==> src/rtl/accel_pkg.sv <==
`default_nettype none
// ============================================================================
//  Module      : accel_pkg
//  Description : Shared definitions for the matrix-multiply accelerator:
//                default sizing parameters, the sequencer state encoding and
//                a helper giving the length of the skewed feed phase.
//  Revision    : 1.0 - initial release
// ============================================================================
package accel_pkg;

    localparam int NUM_SIZE_DEF  = 16;   // element width, signed
    localparam int GRID_SIZE_DEF = 2;    // systolic array dimension G
    localparam int ADDR_W_DEF    = 5;    // scratchpad word-address width

    typedef enum logic [2:0] {
        IDLE  = 3'd0,
        LOAD  = 3'd1,
        CLEAR = 3'd2,
        FEED  = 3'd3,
        WRITE = 3'd4,
        DONE  = 3'd5
    } state_e;

    // A skewed G x G feed needs G steps for the data plus G-1 steps of skew
    // on each of the two axes before the far-corner PE sees its last pair.
    function automatic int feed_len(input int g);
        return 3 * g - 2;
    endfunction

endpackage
`default_nettype wire

==> src/rtl/mxu_skew_feeder.sv <==
`default_nettype none
// ============================================================================
//  Module      : mxu_skew_feeder
//  Description : Combinational skew generator for the systolic MXU. Given the
//                buffered A and B tiles (row-major, element k = r*G+c in slice
//                [k*NUM_SIZE +: NUM_SIZE]) and the feed step t, drives
//                  west row i    = A[i][t-i]  when 0 <= t-i < G, else 0
//                  north col j   = B[t-j][j]  when 0 <= t-j < G, else 0
//                Both buses are forced to 0 when feed_en_i is low.
//  Ports       : feed_en_i  - feed phase active
//                step_i     - feed step t
//                a_tile_i   - packed A tile
//                b_tile_i   - packed B tile
//                north_o    - column j in [j*NUM_SIZE +: NUM_SIZE]
//                west_o     - row i in [i*NUM_SIZE +: NUM_SIZE]
//  Revision    : 1.0 - initial release
// ============================================================================
module mxu_skew_feeder #(
    parameter int NUM_SIZE  = 16,
    parameter int GRID_SIZE = 2,
    parameter int STEP_W    = 4
) (
    input  logic                                   feed_en_i,
    input  logic [STEP_W-1:0]                      step_i,
    input  logic [NUM_SIZE*GRID_SIZE*GRID_SIZE-1:0] a_tile_i,
    input  logic [NUM_SIZE*GRID_SIZE*GRID_SIZE-1:0] b_tile_i,
    output logic [NUM_SIZE*GRID_SIZE-1:0]          north_o,
    output logic [NUM_SIZE*GRID_SIZE-1:0]          west_o
);

    always_comb begin
        north_o = '0;
        west_o  = '0;
        if (feed_en_i) begin
            // Lane l carries element k of its row/column exactly when t == l + k.
            for (int l = 0; l < GRID_SIZE; l++) begin
                for (int k = 0; k < GRID_SIZE; k++) begin
                    if (int'(step_i) == l + k) begin
                        west_o[l*NUM_SIZE +: NUM_SIZE]  = a_tile_i[(l*GRID_SIZE + k)*NUM_SIZE +: NUM_SIZE];
                        north_o[l*NUM_SIZE +: NUM_SIZE] = b_tile_i[(k*GRID_SIZE + l)*NUM_SIZE +: NUM_SIZE];
                    end
                end
            end
        end
    end

endmodule
`default_nettype wire

==> src/rtl/mxu_sequencer.sv <==
`default_nettype none
// ============================================================================
//  Module      : mxu_sequencer
//  Description : Command-driven controller running one G x G signed matrix
//                multiply C = A x B on the systolic MXU. Sequence:
//                IDLE -> LOAD (read A and B tiles) -> CLEAR -> FEED (skewed
//                operands, ce high) -> WRITE (C row-major) -> DONE -> IDLE.
//  Ports       : clk, rst                  - clock, sync active-high reset
//                cmd_valid/cmd_ready       - command handshake
//                cmd_a/b/c_addr            - tile base addresses
//                busy, done                - status, one-cycle done pulse
//                mem_rd_en/addr/data       - scratchpad read, 1-cycle latency
//                mem_wr_en/addr/data       - scratchpad write
//                mxu_ce, mxu_clear         - MXU control
//                mxu_north, mxu_west       - skewed operand buses
//                mxu_result                - PE(i,j) in slice i*G+j
//  Options     : MXU_SEQ_RELU_EN - clamp negative write-back words to 0
//  Revision    : 1.0 - initial release
// ============================================================================
module mxu_sequencer
    import accel_pkg::*;
#(
    parameter int NUM_SIZE  = NUM_SIZE_DEF,
    parameter int GRID_SIZE = GRID_SIZE_DEF,
    parameter int ADDR_W    = ADDR_W_DEF
) (
    input  logic                                   clk,
    input  logic                                   rst,
    input  logic                                   cmd_valid,
    output logic                                   cmd_ready,
    input  logic [ADDR_W-1:0]                      cmd_a_addr,
    input  logic [ADDR_W-1:0]                      cmd_b_addr,
    input  logic [ADDR_W-1:0]                      cmd_c_addr,
    output logic                                   busy,
    output logic                                   done,
    output logic                                   mem_rd_en,
    output logic [ADDR_W-1:0]                      mem_rd_addr,
    input  logic [NUM_SIZE-1:0]                    mem_rd_data,
    output logic                                   mem_wr_en,
    output logic [ADDR_W-1:0]                      mem_wr_addr,
    output logic [NUM_SIZE-1:0]                    mem_wr_data,
    output logic                                   mxu_ce,
    output logic                                   mxu_clear,
    output logic [NUM_SIZE*GRID_SIZE-1:0]          mxu_north,
    output logic [NUM_SIZE*GRID_SIZE-1:0]          mxu_west,
    input  logic [NUM_SIZE*GRID_SIZE*GRID_SIZE-1:0] mxu_result
);

    localparam int GG       = GRID_SIZE * GRID_SIZE;
    localparam int LOAD_LEN = 2 * GG + 1;          // 2*G*G issues + 1 capture-only cycle
    localparam int FEED_LEN = feed_len(GRID_SIZE);
    localparam int CW       = $clog2(LOAD_LEN);    // LOAD is the longest phase
    localparam int TW       = NUM_SIZE * GG;

    state_e              state_q, state_d;
    logic [CW-1:0]       cnt_q, cnt_d;
    logic [ADDR_W-1:0]   a_base_q, a_base_d;
    logic [ADDR_W-1:0]   b_base_q, b_base_d;
    logic [ADDR_W-1:0]   c_base_q, c_base_d;
    logic [TW-1:0]       a_tile_q, a_tile_d;
    logic [TW-1:0]       b_tile_q, b_tile_d;

    logic [CW-1:0]       cap_idx;
    logic [CW-1:0]       wr_idx;
    logic [NUM_SIZE-1:0] wr_word;
    logic                feed_en;

    always_ff @(posedge clk) begin
        if (rst) begin
            state_q  <= IDLE;
            cnt_q    <= '0;
            a_base_q <= '0;
            b_base_q <= '0;
            c_base_q <= '0;
            a_tile_q <= '0;
            b_tile_q <= '0;
        end else begin
            state_q  <= state_d;
            cnt_q    <= cnt_d;
            a_base_q <= a_base_d;
            b_base_q <= b_base_d;
            c_base_q <= c_base_d;
            a_tile_q <= a_tile_d;
            b_tile_q <= b_tile_d;
        end
    end

    // Write-back word selection; the index is clamped so the select stays in
    // range in phases where the counter runs past G*G.
    always_comb begin
        wr_idx  = (cnt_q < CW'(GG)) ? cnt_q : '0;
        wr_word = mxu_result[int'(wr_idx)*NUM_SIZE +: NUM_SIZE];
`ifdef MXU_SEQ_RELU_EN
        if (wr_word[NUM_SIZE-1]) begin
            wr_word = '0;
        end
`endif
    end

    always_comb begin
        state_d     = state_q;
        cnt_d       = cnt_q;
        a_base_d    = a_base_q;
        b_base_d    = b_base_q;
        c_base_d    = c_base_q;
        a_tile_d    = a_tile_q;
        b_tile_d    = b_tile_q;
        cap_idx     = cnt_q - CW'(1);
        cmd_ready   = 1'b0;
        busy        = 1'b1;
        done        = 1'b0;
        mem_rd_en   = 1'b0;
        mem_rd_addr = '0;
        mem_wr_en   = 1'b0;
        mem_wr_addr = '0;
        mem_wr_data = '0;
        mxu_ce      = 1'b0;
        mxu_clear   = 1'b0;
        feed_en     = 1'b0;

        case (state_q)
            IDLE: begin
                cmd_ready = 1'b1;
                busy      = 1'b0;
                if (cmd_valid) begin
                    state_d  = LOAD;
                    cnt_d    = '0;
                    a_base_d = cmd_a_addr;
                    b_base_d = cmd_b_addr;
                    c_base_d = cmd_c_addr;
                end
            end

            LOAD: begin
                // Issue side: first G*G reads fetch A, next G*G fetch B.
                if (cnt_q < CW'(2*GG)) begin
                    mem_rd_en = 1'b1;
                    if (cnt_q < CW'(GG)) begin
                        mem_rd_addr = a_base_q + ADDR_W'(cnt_q);
                    end else begin
                        mem_rd_addr = b_base_q + ADDR_W'(cnt_q - CW'(GG));
                    end
                end
                // Capture side lags the issue by one cycle.
                if (cnt_q != '0) begin
                    if (cap_idx < CW'(GG)) begin
                        a_tile_d[int'(cap_idx)*NUM_SIZE +: NUM_SIZE] = mem_rd_data;
                    end else begin
                        b_tile_d[int'(cap_idx - CW'(GG))*NUM_SIZE +: NUM_SIZE] = mem_rd_data;
                    end
                end
                if (cnt_q == CW'(LOAD_LEN-1)) begin
                    state_d = CLEAR;
                    cnt_d   = '0;
                end else begin
                    cnt_d = cnt_q + CW'(1);
                end
            end

            CLEAR: begin
                mxu_clear = 1'b1;
                state_d   = FEED;
                cnt_d     = '0;
            end

            FEED: begin
                mxu_ce  = 1'b1;
                feed_en = 1'b1;
                if (cnt_q == CW'(FEED_LEN-1)) begin
                    state_d = WRITE;
                    cnt_d   = '0;
                end else begin
                    cnt_d = cnt_q + CW'(1);
                end
            end

            WRITE: begin
                mem_wr_en   = 1'b1;
                mem_wr_addr = c_base_q + ADDR_W'(cnt_q);
                mem_wr_data = wr_word;
                if (cnt_q == CW'(GG-1)) begin
                    state_d = DONE;
                    cnt_d   = '0;
                end else begin
                    cnt_d = cnt_q + CW'(1);
                end
            end

            DONE: begin
                done    = 1'b1;
                state_d = IDLE;
            end

            default: begin
                state_d = IDLE;
                cnt_d   = '0;
            end
        endcase
    end

    mxu_skew_feeder #(
        .NUM_SIZE  (NUM_SIZE),
        .GRID_SIZE (GRID_SIZE),
        .STEP_W    (CW)
    ) u_feeder (
        .feed_en_i (feed_en),
        .step_i    (cnt_q),
        .a_tile_i  (a_tile_q),
        .b_tile_i  (b_tile_q),
        .north_o   (mxu_north),
        .west_o    (mxu_west)
    );

endmodule
`default_nettype wire
==> config.mk <==
export PLATFORM = ihp-sg13g2
export DESIGN_NAME = mxu_sequencer
export DESIGN_NICKNAME = d
export VERILOG_FILES = /design/src/rtl/accel_pkg.sv /design/src/rtl/mxu_skew_feeder.sv /design/src/rtl/mxu_sequencer.sv
export SDC_FILE = /design/constraint.sdc
export NUM_CORES = 1
export LEC_CHECK = 0
export ABC_AREA = 1
export ABC_CLOCK_PERIOD_IN_PS = 1300
export BUFFER_PORTS_ARGS = -buffer_cell sg13g2_buf_2
export CAP_MARGIN = 10
export CORE_UTILIZATION = 51
export CTS_CLUSTER_DIAMETER = 40
export CTS_CLUSTER_SIZE = 8
export DETAILED_ROUTE_END_ITERATION = 10
export PLACE_DENSITY = 0.77
export SYNTH_ARGS = -nofsm -noshare
export SYNTH_HDL_FRONTEND = slang
export SYNTH_SLANG_ARGS = --single-unit
==> constraint.sdc <==
create_clock -name clk -period 1.3 [get_ports clk]
set_input_delay 0.065 -clock clk [delete_from_list [all_inputs] [get_ports clk]]
set_output_delay 0.065 -clock clk [all_outputs]
set_load 0.05 [all_outputs]
==> impl_metrics.ini, run 1 <==
[clock_tree]
cts_htree_levels = 5
clk_path_buf_depth = 3
clock_latency_ns = 0.38
cts_sinks = 150
path_clk_slew_ns = 0.03
cts_tree = built
cts-root-buf = buf_8
numCtsBuffers = 49

[grt]
grt_pass1_vias = 9757
grt_max_degree = 17
overflow = 0
antenna_found_initial = 0
track_usage = 0.144
grt_pass1_wl_um = 71200

[min_path]
hold_depth = 4
hold_path.class = input pin to register

[worst_setup_path]
worstSetupPathType = register to output port
cp_slowest_stage_delay_ns = 0.24
cp_cell_sequence = buf_8, xor2_1, nand2b_1, nand3_1, nand3_1, nand2_1, nand2_1, nor2b_2, nor2_2, buf_8
startpoint_type = register
worst_ep_arrival_time_ns = 1.61
worst-path-max-fanout = 6
cp.required_ns = 1.24
r2r_cells = 10
crit_path_end_kind = output port
critPathSlowestCell = dfrbpq_2

[floorplan]
dieArea_um2 = 43600
dieWidth_um = 209
start_util = 0.522
ioPinCount = 195
core_um2 = 29500
n_tap_cell = 0
die_y_um = 209
rows = 45

[timing]
fin_ws_ns = -0.380
max_slew.worst_pin.slew_ns = 0.221
skew_ns = 0.00945
relSlewSlack = 0.912
fmax_mhz = 595
min_period_ns = 1.68
fin_setup_tns_ns = -23.06
fanout_violations = 1
finalMaxSlewViolations = 0
finalSetupViolCount = 125
rsz0062_at_grt = true
fin_crit_sh = 1.29
hold_violations = 0

[placement]
portBuffers = 194
dp_hpwl_um = 32000
gp_congestion = 0.525
post_dp_cell_area_um2 = 19000

[detailed_routing]
final_antenna_net_count = 0
route.vias.total = 10600
viasPerCell = 6.41
routedWlPerCell_um = 32.4
wl_um = 53400
drt_iter0_drc = 1019
drc = 0
firstDrtPassIters = 5

[synth]
avgSynthCellArea_um2 = 14.3
yosysMostFrequentCell = a21oi_1
ys_types = 32
netlist_top_cells_area = dfrbpq_1 (48%), a21oi_1 (11%), o21ai_1 (8.8%)
synth.ff_latch_count = 150
synthFlopType = dfrbpq_1
netlist_area_um2 = 15400
synth_top_cell_by_area = dfrbpq_1
yosysSeqAreaShare = 0.478
yosysWarnings = 1
yosysTopAreaCellShare = 0.478
synthCells = 1074
netlist_top_cells_count = a21oi_1 (180), dfrbpq_1 (150), o21ai_1 (150)

[status]
run_status = finished, violations left
violations = max-fanout violations, negative setup slack

[power]
switching_share = 0.274
p_leak_nw = 609
power_switching_mw = 4.68
p_per_area_nw_per_um2 = 699
combPwrFrac = 0.281
ir_drop_v = 0.0156
intPower_mw = 12.4
seqPwrFrac = 0.401
clockPowerShare = 0.318

[final_layout]
layout.nets = 1737
antenna_cells = 0
fillers = 934
final_area_um2 = 24400
drive_above_1_share = 0.357
final-seq-area_um2 = 7360
multi_input_area_um2 = 7270
area_growth_pct = 58.8

[run]
drv_cap = 0
cell type report:
cell class              count  area share
flip-flops and latches    150       0.301
multi-input cells         726       0.297
repair buffers            458       0.267
clock buffers              49      0.0615
tie cells                 150      0.0445
inverters                 104      0.0264
clock inverters            10     0.00223
stage by stage:
step | hold WS [ns] | instances | power (mW) | setup slack (ns) | util
6_report | 0.0885 | 1647 | 17.1 | -0.380 | 0.829
3_3_place_gp | 0.222 | 1499 | 9.79 | -0.0156 | 0.645
4_1_cts | 0.0675 | 1627 | 16.2 | -0.244 | 0.806
3_5_place_dp | 0.221 | 1499 | 9.86 | -0.0446 | 0.645
5_1_grt | 0.0701 | 1647 | 17.5 | -0.472 | 0.829
2_1_floorplan | 0.168 | 1223 | 8.82 | -0.111 | -
path summary, 6_finish.rpt:
kind                                   start              to  slack, ns
worst max-delay path                cnt_q[1]  mem_rd_addr[4]      -0.38
worst min-delay path               cmd_valid     c_base_q[2]       0.09
worst max register to register      cnt_q[3]    a_tile_q[21]      -0.11
worst min register to register  b_tile_q[25]    b_tile_q[25]       0.29
critical path: cells and delay by family, from the launching register on:
kind | cells | cell delay (ns)
AND/OR/NAND/NOR | 7 | 0.63
XOR/XNOR | 1 | 0.15
flip-flops | 1 | 0.24
buffers and inverters | 2 | 0.22
metal layers:
metal	vias to the layer above	wire (um)	track usage
Metal1	4737	-	-
Metal2	5002	26500	0.377
Metal3	811	20900	0.205
Metal4	13	5910	0.0123
Metal5	-	93	0.000654
timing repair:
action                                  4_1_cts  5_1_grt
setup buffers                                42       24
hold buffers                                 32        0
pin swaps                                    64       53
gates resized for setup                     398       94
endpoints found under the setup margin      120      213
hold endpoints to repair                    107        0
registers in the layout (all words and copies together) (netlist names):
name and count:
a_base_q 5, a_tile_q 64, b_base_q 5, b_tile_q 64, c_base_q 5, cnt_q 4
state_q 3
power groups by stage:
stage               clock network [mW]  logic (mW)  registers [mW]
floorplan                            0        2.02            6.79
global placement                     0        2.95            6.84
detailed placement                   0        3.01            6.85
CTS                               5.34        4.08            6.81
global route                      5.62        5.02            6.87
finish                            5.43        4.80            6.85
layout by cell type (no fill, tap or decap), types with 35 or more instances in the layout:
cell	count
buf_8	170
buf_2	152
o21ai_1	150
tiehi	150
dfrbpq_1	143
a21oi_1	124
buf_1	112
inv_1	96
nor2_2	82
nand2_1	70
a21oi_2	70
a22oi_1	65
nand2_2	35
kinds of logic after synthesis:
| family | Yosys count | synth area share |
|---|---|---|
| AOI/OAI and AO/OA | 411 | 0.255 |
| xor gates and xnor gates | 12 | 0.0113 |
| buffers and inverters | 197 | 0.0983 |
| DFF | 150 | 0.478 |
| other | 1 | 0.000472 |
| and+or+nand+nor | 303 | 0.157 |
Power figures use the tool's default switching activity.
==> inputs of run 2 (changes only) <==
Settings changed: SETUP_SLACK_MARGIN set to 0.05.
==> run 2 against run 1 <==
- the run still ends with max-fanout violations, negative setup slack unresolved
- clock power rose by 1%
- die area unchanged
- fmax decreased by 0.57%
- sequential share of layout area down 1.9 points
- cell count rose by 2.6%
- via count rose by 4.9%
- register-to-register slack got worse by 0.05 ns
- critical endpoint is now mxu_west[1]
- highest routed layer unchanged
==> impl_metrics.ini, run 2 (synthesis gave the netlist of run 1 again) <==
[grt]
track_usage = 0.140
grt_pass1_vias = 9704
grt_pass1_wl_um = 69800
antenna_found_initial = 0
grt_max_degree = 17
overflow = 0

[detailed_routing]
routedWlPerCell_um = 34.1
wl_metal2_um = 28800
metal4WireLength_um = 7520
viasPerCell = 6.56
drc = 0
wl_um = 57700
final_antenna_net_count = 0
route.metal3.wl_um = 21300
route.vias.total = 11100
firstDrtPassIters = 5
dr.max_layer_used = Metal5
drt_iter0_drc = 1203

[worst_setup_path]
worst-path-max-fanout = 5
worst_ep_arrival_time_ns = 1.62
crit_path_end_kind = output port
reg2reg_slack_ns = -0.16
regToRegEndpoint = a_tile_q[49]
r2r_start = state_q[0]
cp-startpoint = cnt_q[1]
r2r_cells = 10
crit_end = mxu_west[1]
startpoint_type = register
worstSetupPathType = register to output port
cp.required_ns = 1.24

[clock_tree]
path_clk_slew_ns = 0.03
numCtsBuffers = 49
cts_tree = built
clk_path_buf_depth = 3
clock_latency_ns = 0.38
cts_sinks = 150
cts-root-buf = buf_8
cts_htree_levels = 5

[placement]
post_dp_cell_area_um2 = 19300
pre_cts_ws_ns = -0.0237
portBuffers = 194
dp_hpwl_um = 31400
gp_congestion = 0.517

[floorplan]
dieArea_um2 = 43600
ioPinCount = 195
rows = 45
n_tap_cell = 0
start_util = 0.522
core_um2 = 29500
die_y_um = 209
dieWidth_um = 209

[timing]
finalMaxSlewViolations = 0
finalSetupViolCount = 164
fin_ws_ns = -0.389
fin_crit_sh = 1.30
skew_ns = 0.00843
hold_ws_ns = 0.0359
rsz0062_at_grt = true
fmax_mhz = 592
fin_setup_tns_ns = -26.39
min_period_ns = 1.69
fanout_violations = 1
relSlewSlack = 0.907
hold_violations = 0
max_slew.worst_pin.slew_ns = 0.234

[run]
drv_cap = 0

[power]
ir_drop_v = 0.0164
p_leak_nw = 563
p_per_area_nw_per_um2 = 676

[min_path]
hold_path.class = input pin to register

[final_layout]
final_area_um2 = 26100
drive_above_1_share = 0.389
layout.nets = 1779
antenna_cells = 0
area_growth_pct = 69.3
final_cell_mix = buf_8 (194), buf_2 (152), o21ai_1 (150), tiehi (150), dfrbpq_1 (144)
reg.largest.list = a_tile_q x64, b_tile_q x64
final_common_cell = buf_8

[status]
violations = max-fanout violations, negative setup slack
run_status = finished, violations left
==> run 2: worst max-delay path, cell delays in order, from the launching register on <==
cell      delay [ns]
dfrbpq_2        0.21
buf_2           0.10
buf_2           0.08
nor2_2          0.08
nand2_2         0.08
nor2_2          0.13
buf_8           0.13
buf_8           0.08
a22oi_1         0.13
nor2_2          0.12
buf_8           0.11
==> run 2: how the worst min path moves through the flow <==
| stage | from | to | cells after the start |
|---|---|---|---|
| 6_report | cmd_valid | b_base_q[0] | 4 |
| 5_1_grt | cmd_valid | b_base_q[0] | 4 |
| 4_1_cts | cmd_valid | a_base_q[2] | 4 |
| 3_5_place_dp | rst | a_tile_q[6] | 2 |
| 3_3_place_gp | rst | a_tile_q[6] | 2 |
| 2_1_floorplan | mem_rd_data[3] | b_tile_q[35] | 2 |
==> run 2: through the flow <==
stage / util / std cells / total power, mW
after floorplan: - / 1223 / 8.87
after global placement: 0.654 / 1491 / 9.89
after detailed placement: 0.654 / 1491 / 9.95
after CTS: 0.807 / 1643 / 16.1
after global routing: 0.884 / 1689 / 18.1
final: 0.884 / 1689 / 17.6
==> run 2: what timing repair did <==
| action | in CTS | in global routing |
|---|---|---|
| endpoints found under the hold margin | 106 | 0 |
| resized for setup | 305 | 248 |
| pin swaps | 62 | 108 |
| hold buffers | 32 | 0 |
| setup endpoints to repair | 141 | 219 |
| setup buffers | 63 | 69 |
| cloned | 0 | 0 |
==> run 2: routing by layer <==
layer	global-route usage	up-vias
Metal4	0.0161	21
Metal3	0.198	974
Metal1	-	4812
Metal2	0.366	5272
Metal5	0	-
==> run 2: report_power, final <==
group	switching [mW]	internal (mW)	total, mW
clock network	1.84	3.68	5.51
logic	2.83	2.45	5.28
registers	0.174	6.66	6.83
total	4.84	12.8	17.6
==> run 2: final cells by class <==
class                   instances  area, um2
clock buffers                  49       1500
clock inverters                10       54.4
fillers                       755       3410
inverters                     104        648
multi-input cells             726       7380
flip-flops and latches        150       7360
tie cells                     150       1090
repair buffers                500       8030
==> inputs of run 3 (changes only) <==
--- a/config.mk
+++ b/config.mk
@@ -7,12 +7,12 @@
 export LEC_CHECK = 0
 export ABC_AREA = 1
-export ABC_CLOCK_PERIOD_IN_PS = 1300
+export ABC_CLOCK_PERIOD_IN_PS = 1980
 export BUFFER_PORTS_ARGS = -buffer_cell sg13g2_buf_2
 export CAP_MARGIN = 10
-export CORE_UTILIZATION = 51
+export CORE_UTILIZATION = 52
 export CTS_CLUSTER_DIAMETER = 40
 export CTS_CLUSTER_SIZE = 8
 export DETAILED_ROUTE_END_ITERATION = 10
-export PLACE_DENSITY = 0.77
+export PLACE_DENSITY = 0.75
 export SETUP_SLACK_MARGIN = 0.05
 export SYNTH_ARGS = -nofsm -noshare
==> constraint.sdc (replaced) <==
create_clock -name clk -period 1.98 [get_ports clk]
set_input_delay 0.198 -clock clk [delete_from_list [all_inputs] [get_ports clk]]
set_output_delay 0.198 -clock clk [all_outputs]
set_load 0.05 [all_outputs]
==> run 3 against run 2 <==
- the run ends with max-fanout violations unresolved
- power decreased by 44%
- global-route usage decreased by 1.9 points
- cell count decreased by 9.4%
- first-iteration DRC count decreased by 52%
- clock skew decreased by 0.0018 ns
- utilization decreased by 19 points
- combinational power decreased by 63%
- critical path type unchanged
- critical endpoint is now mxu_north[18]
==> impl_metrics.ini, run 3 (synthesis gave the netlist of run 1 again) <==
[status]
run_status = finished, violations left
violations = max-fanout violations

[timing]
max_slew.worst_pin.slew_ns = 0.486
min_period_ns = 1.83
fin_setup_tns_ns = 0
finalSetupViolCount = 0
fin_ws_ns = 0.152
finalMaxSlewViolations = 0
fin_crit_sh = 0.923
fmax_mhz = 547
fanout_violations = 1
skew_ns = 0.00659
rsz0062_at_grt = true
relSlewSlack = 0.806
hold_violations = 0
hold_ws_ns = 0.0371

[floorplan]
start_util = 0.528
dieArea_um2 = 42900
die_y_um = 207
dieWidth_um = 207
core_um2 = 29100
rows = 45
n_tap_cell = 0
ioPinCount = 195

[final_layout]
final_util = 0.697
final_common_cell = buf_2
drive_above_1_share = 0.217
antenna_cells = 0
stdcell_count = 1531
area_growth_pct = 32.0
fillers = 1438
layout.nets = 1621
final_cell_mix = buf_2 (210), a21oi_1 (180), o21ai_1 (150), tiehi (150), dfrbpq_1 (147)
reg.largest.list = a_tile_q x64, b_tile_q x64

[placement]
gp_congestion = 0.538
pre_cts_ws_ns = 0.282
place_inst = 1456
dp_hpwl_um = 30800
portBuffers = 194

[min_path]
hold_depth = 3
hold_path.class = input pin to register

[worst_setup_path]
crit_path_end_kind = output port
critPathSlowestCell = nor2_2
cp.required_ns = 1.78
worst_path_most_repeated_cell = buf_2
worst_ep_arrival_time_ns = 1.63
r2r_cells = 7
worst-path-max-fanout = 8
startpoint_type = register
cp_cell_sequence = inv_1, nand2_2, buf_2, nor2_2, buf_8, buf_2, a22oi_1, nor2_1, buf_2
worstSetupPathType = register to output port
cp_slowest_stage_delay_ns = 0.19

[clock_tree]
path_clk_slew_ns = 0.03
cts_htree_levels = 5
cts_tree = built
numCtsBuffers = 49
cts_sinks = 150
cts-root-buf = buf_8
clock_latency_ns = 0.37
clk_path_buf_depth = 3

[detailed_routing]
routedWlPerCell_um = 25.9
drc = 0
route.vias.total = 8723
wl_um = 39600
final_antenna_net_count = 0
firstDrtPassIters = 5
viasPerCell = 5.70
drt_iter0_drc = 577

[grt]
grt_max_degree = 17
track_usage = 0.122
overflow = 0
grt_pass1_wl_um = 59700
antenna_found_initial = 0
grt_pass1_vias = 8799

[run]
drv_cap = 0

[power]
p_leak_nw = 676
ir_drop_v = 0.0154
p_per_area_nw_per_um2 = 489
## run 3: cell types whose count changed in the layout (fill, tap and decap cells not counted), sizes merged
cell         change
dlygate4sd3     -32
buf            -126
## run 3: per-layer routing
metal / share of wire / up-vias / routed length [um] / global-route usage
Metal5: 0 / - / 0 / 0
Metal4: 0.039 / 0 / 1550 / 0.00125
Metal3: 0.45 / 239 / 17800 / 0.195
Metal2: 0.51 / 4001 / 20300 / 0.300
Metal1: - / 4483 / - / -
## run 3: stage by stage
stage	power, mW	cell area [um2]
6_report	9.94	20300
5_1_grt	10.3	20300
4_1_cts	9.86	20100
3_5_place_dp	6.36	18400
3_3_place_gp	6.33	18400
2_1_floorplan	5.77	16500
## run 3: power breakdown
group / total, mW / internal [mW] / switching, mW
clock network: 3.50 / 2.41 / 1.09
logic: 1.97 / 0.647 / 1.32
registers: 4.48 / 4.37 / 0.107
## run 3: what timing repair did
item,in CTS,in global routing
resized for setup,12,36
setup buffers,7,9
setup endpoints to repair,69,77
hold endpoints to repair,0,0
hold buffers,0,0
pin swaps,2,4
## run 3: cell type report
cell class	instances	area (um2)	share of cell area
multi-input cells	726	6560	0.323
clock buffers	49	1500	0.0740
flip-flops and latches	150	7350	0.362
inverters	104	611	0.0301
tie cells	150	1090	0.0536
repair buffers	342	3150	0.155
clock inverters	10	54.4	0.00268
## run 3: worst paths after layout
kind	to	startpoint	slack [ns]
worst max-delay path	mxu_north[18]	cnt_q[3]	0.15
worst max register to register	a_tile_q[55]	state_q[0]	0.33
worst min-delay path	a_base_q[0]	cmd_a_addr[0]	0.04
worst min register to register	a_tile_q[56]	a_tile_q[56]	0.29
## run 3: critical path: cells and delay by family (launching register included)
| kind | cells | cell delay, ns |
|---|---|---|
| buffers and inverters | 5 | 0.61 |
| AND/OR/NAND/NOR | 3 | 0.37 |
| flip-flops | 1 | 0.18 |
| AO/OA/AOI/OAI | 1 | 0.09 |
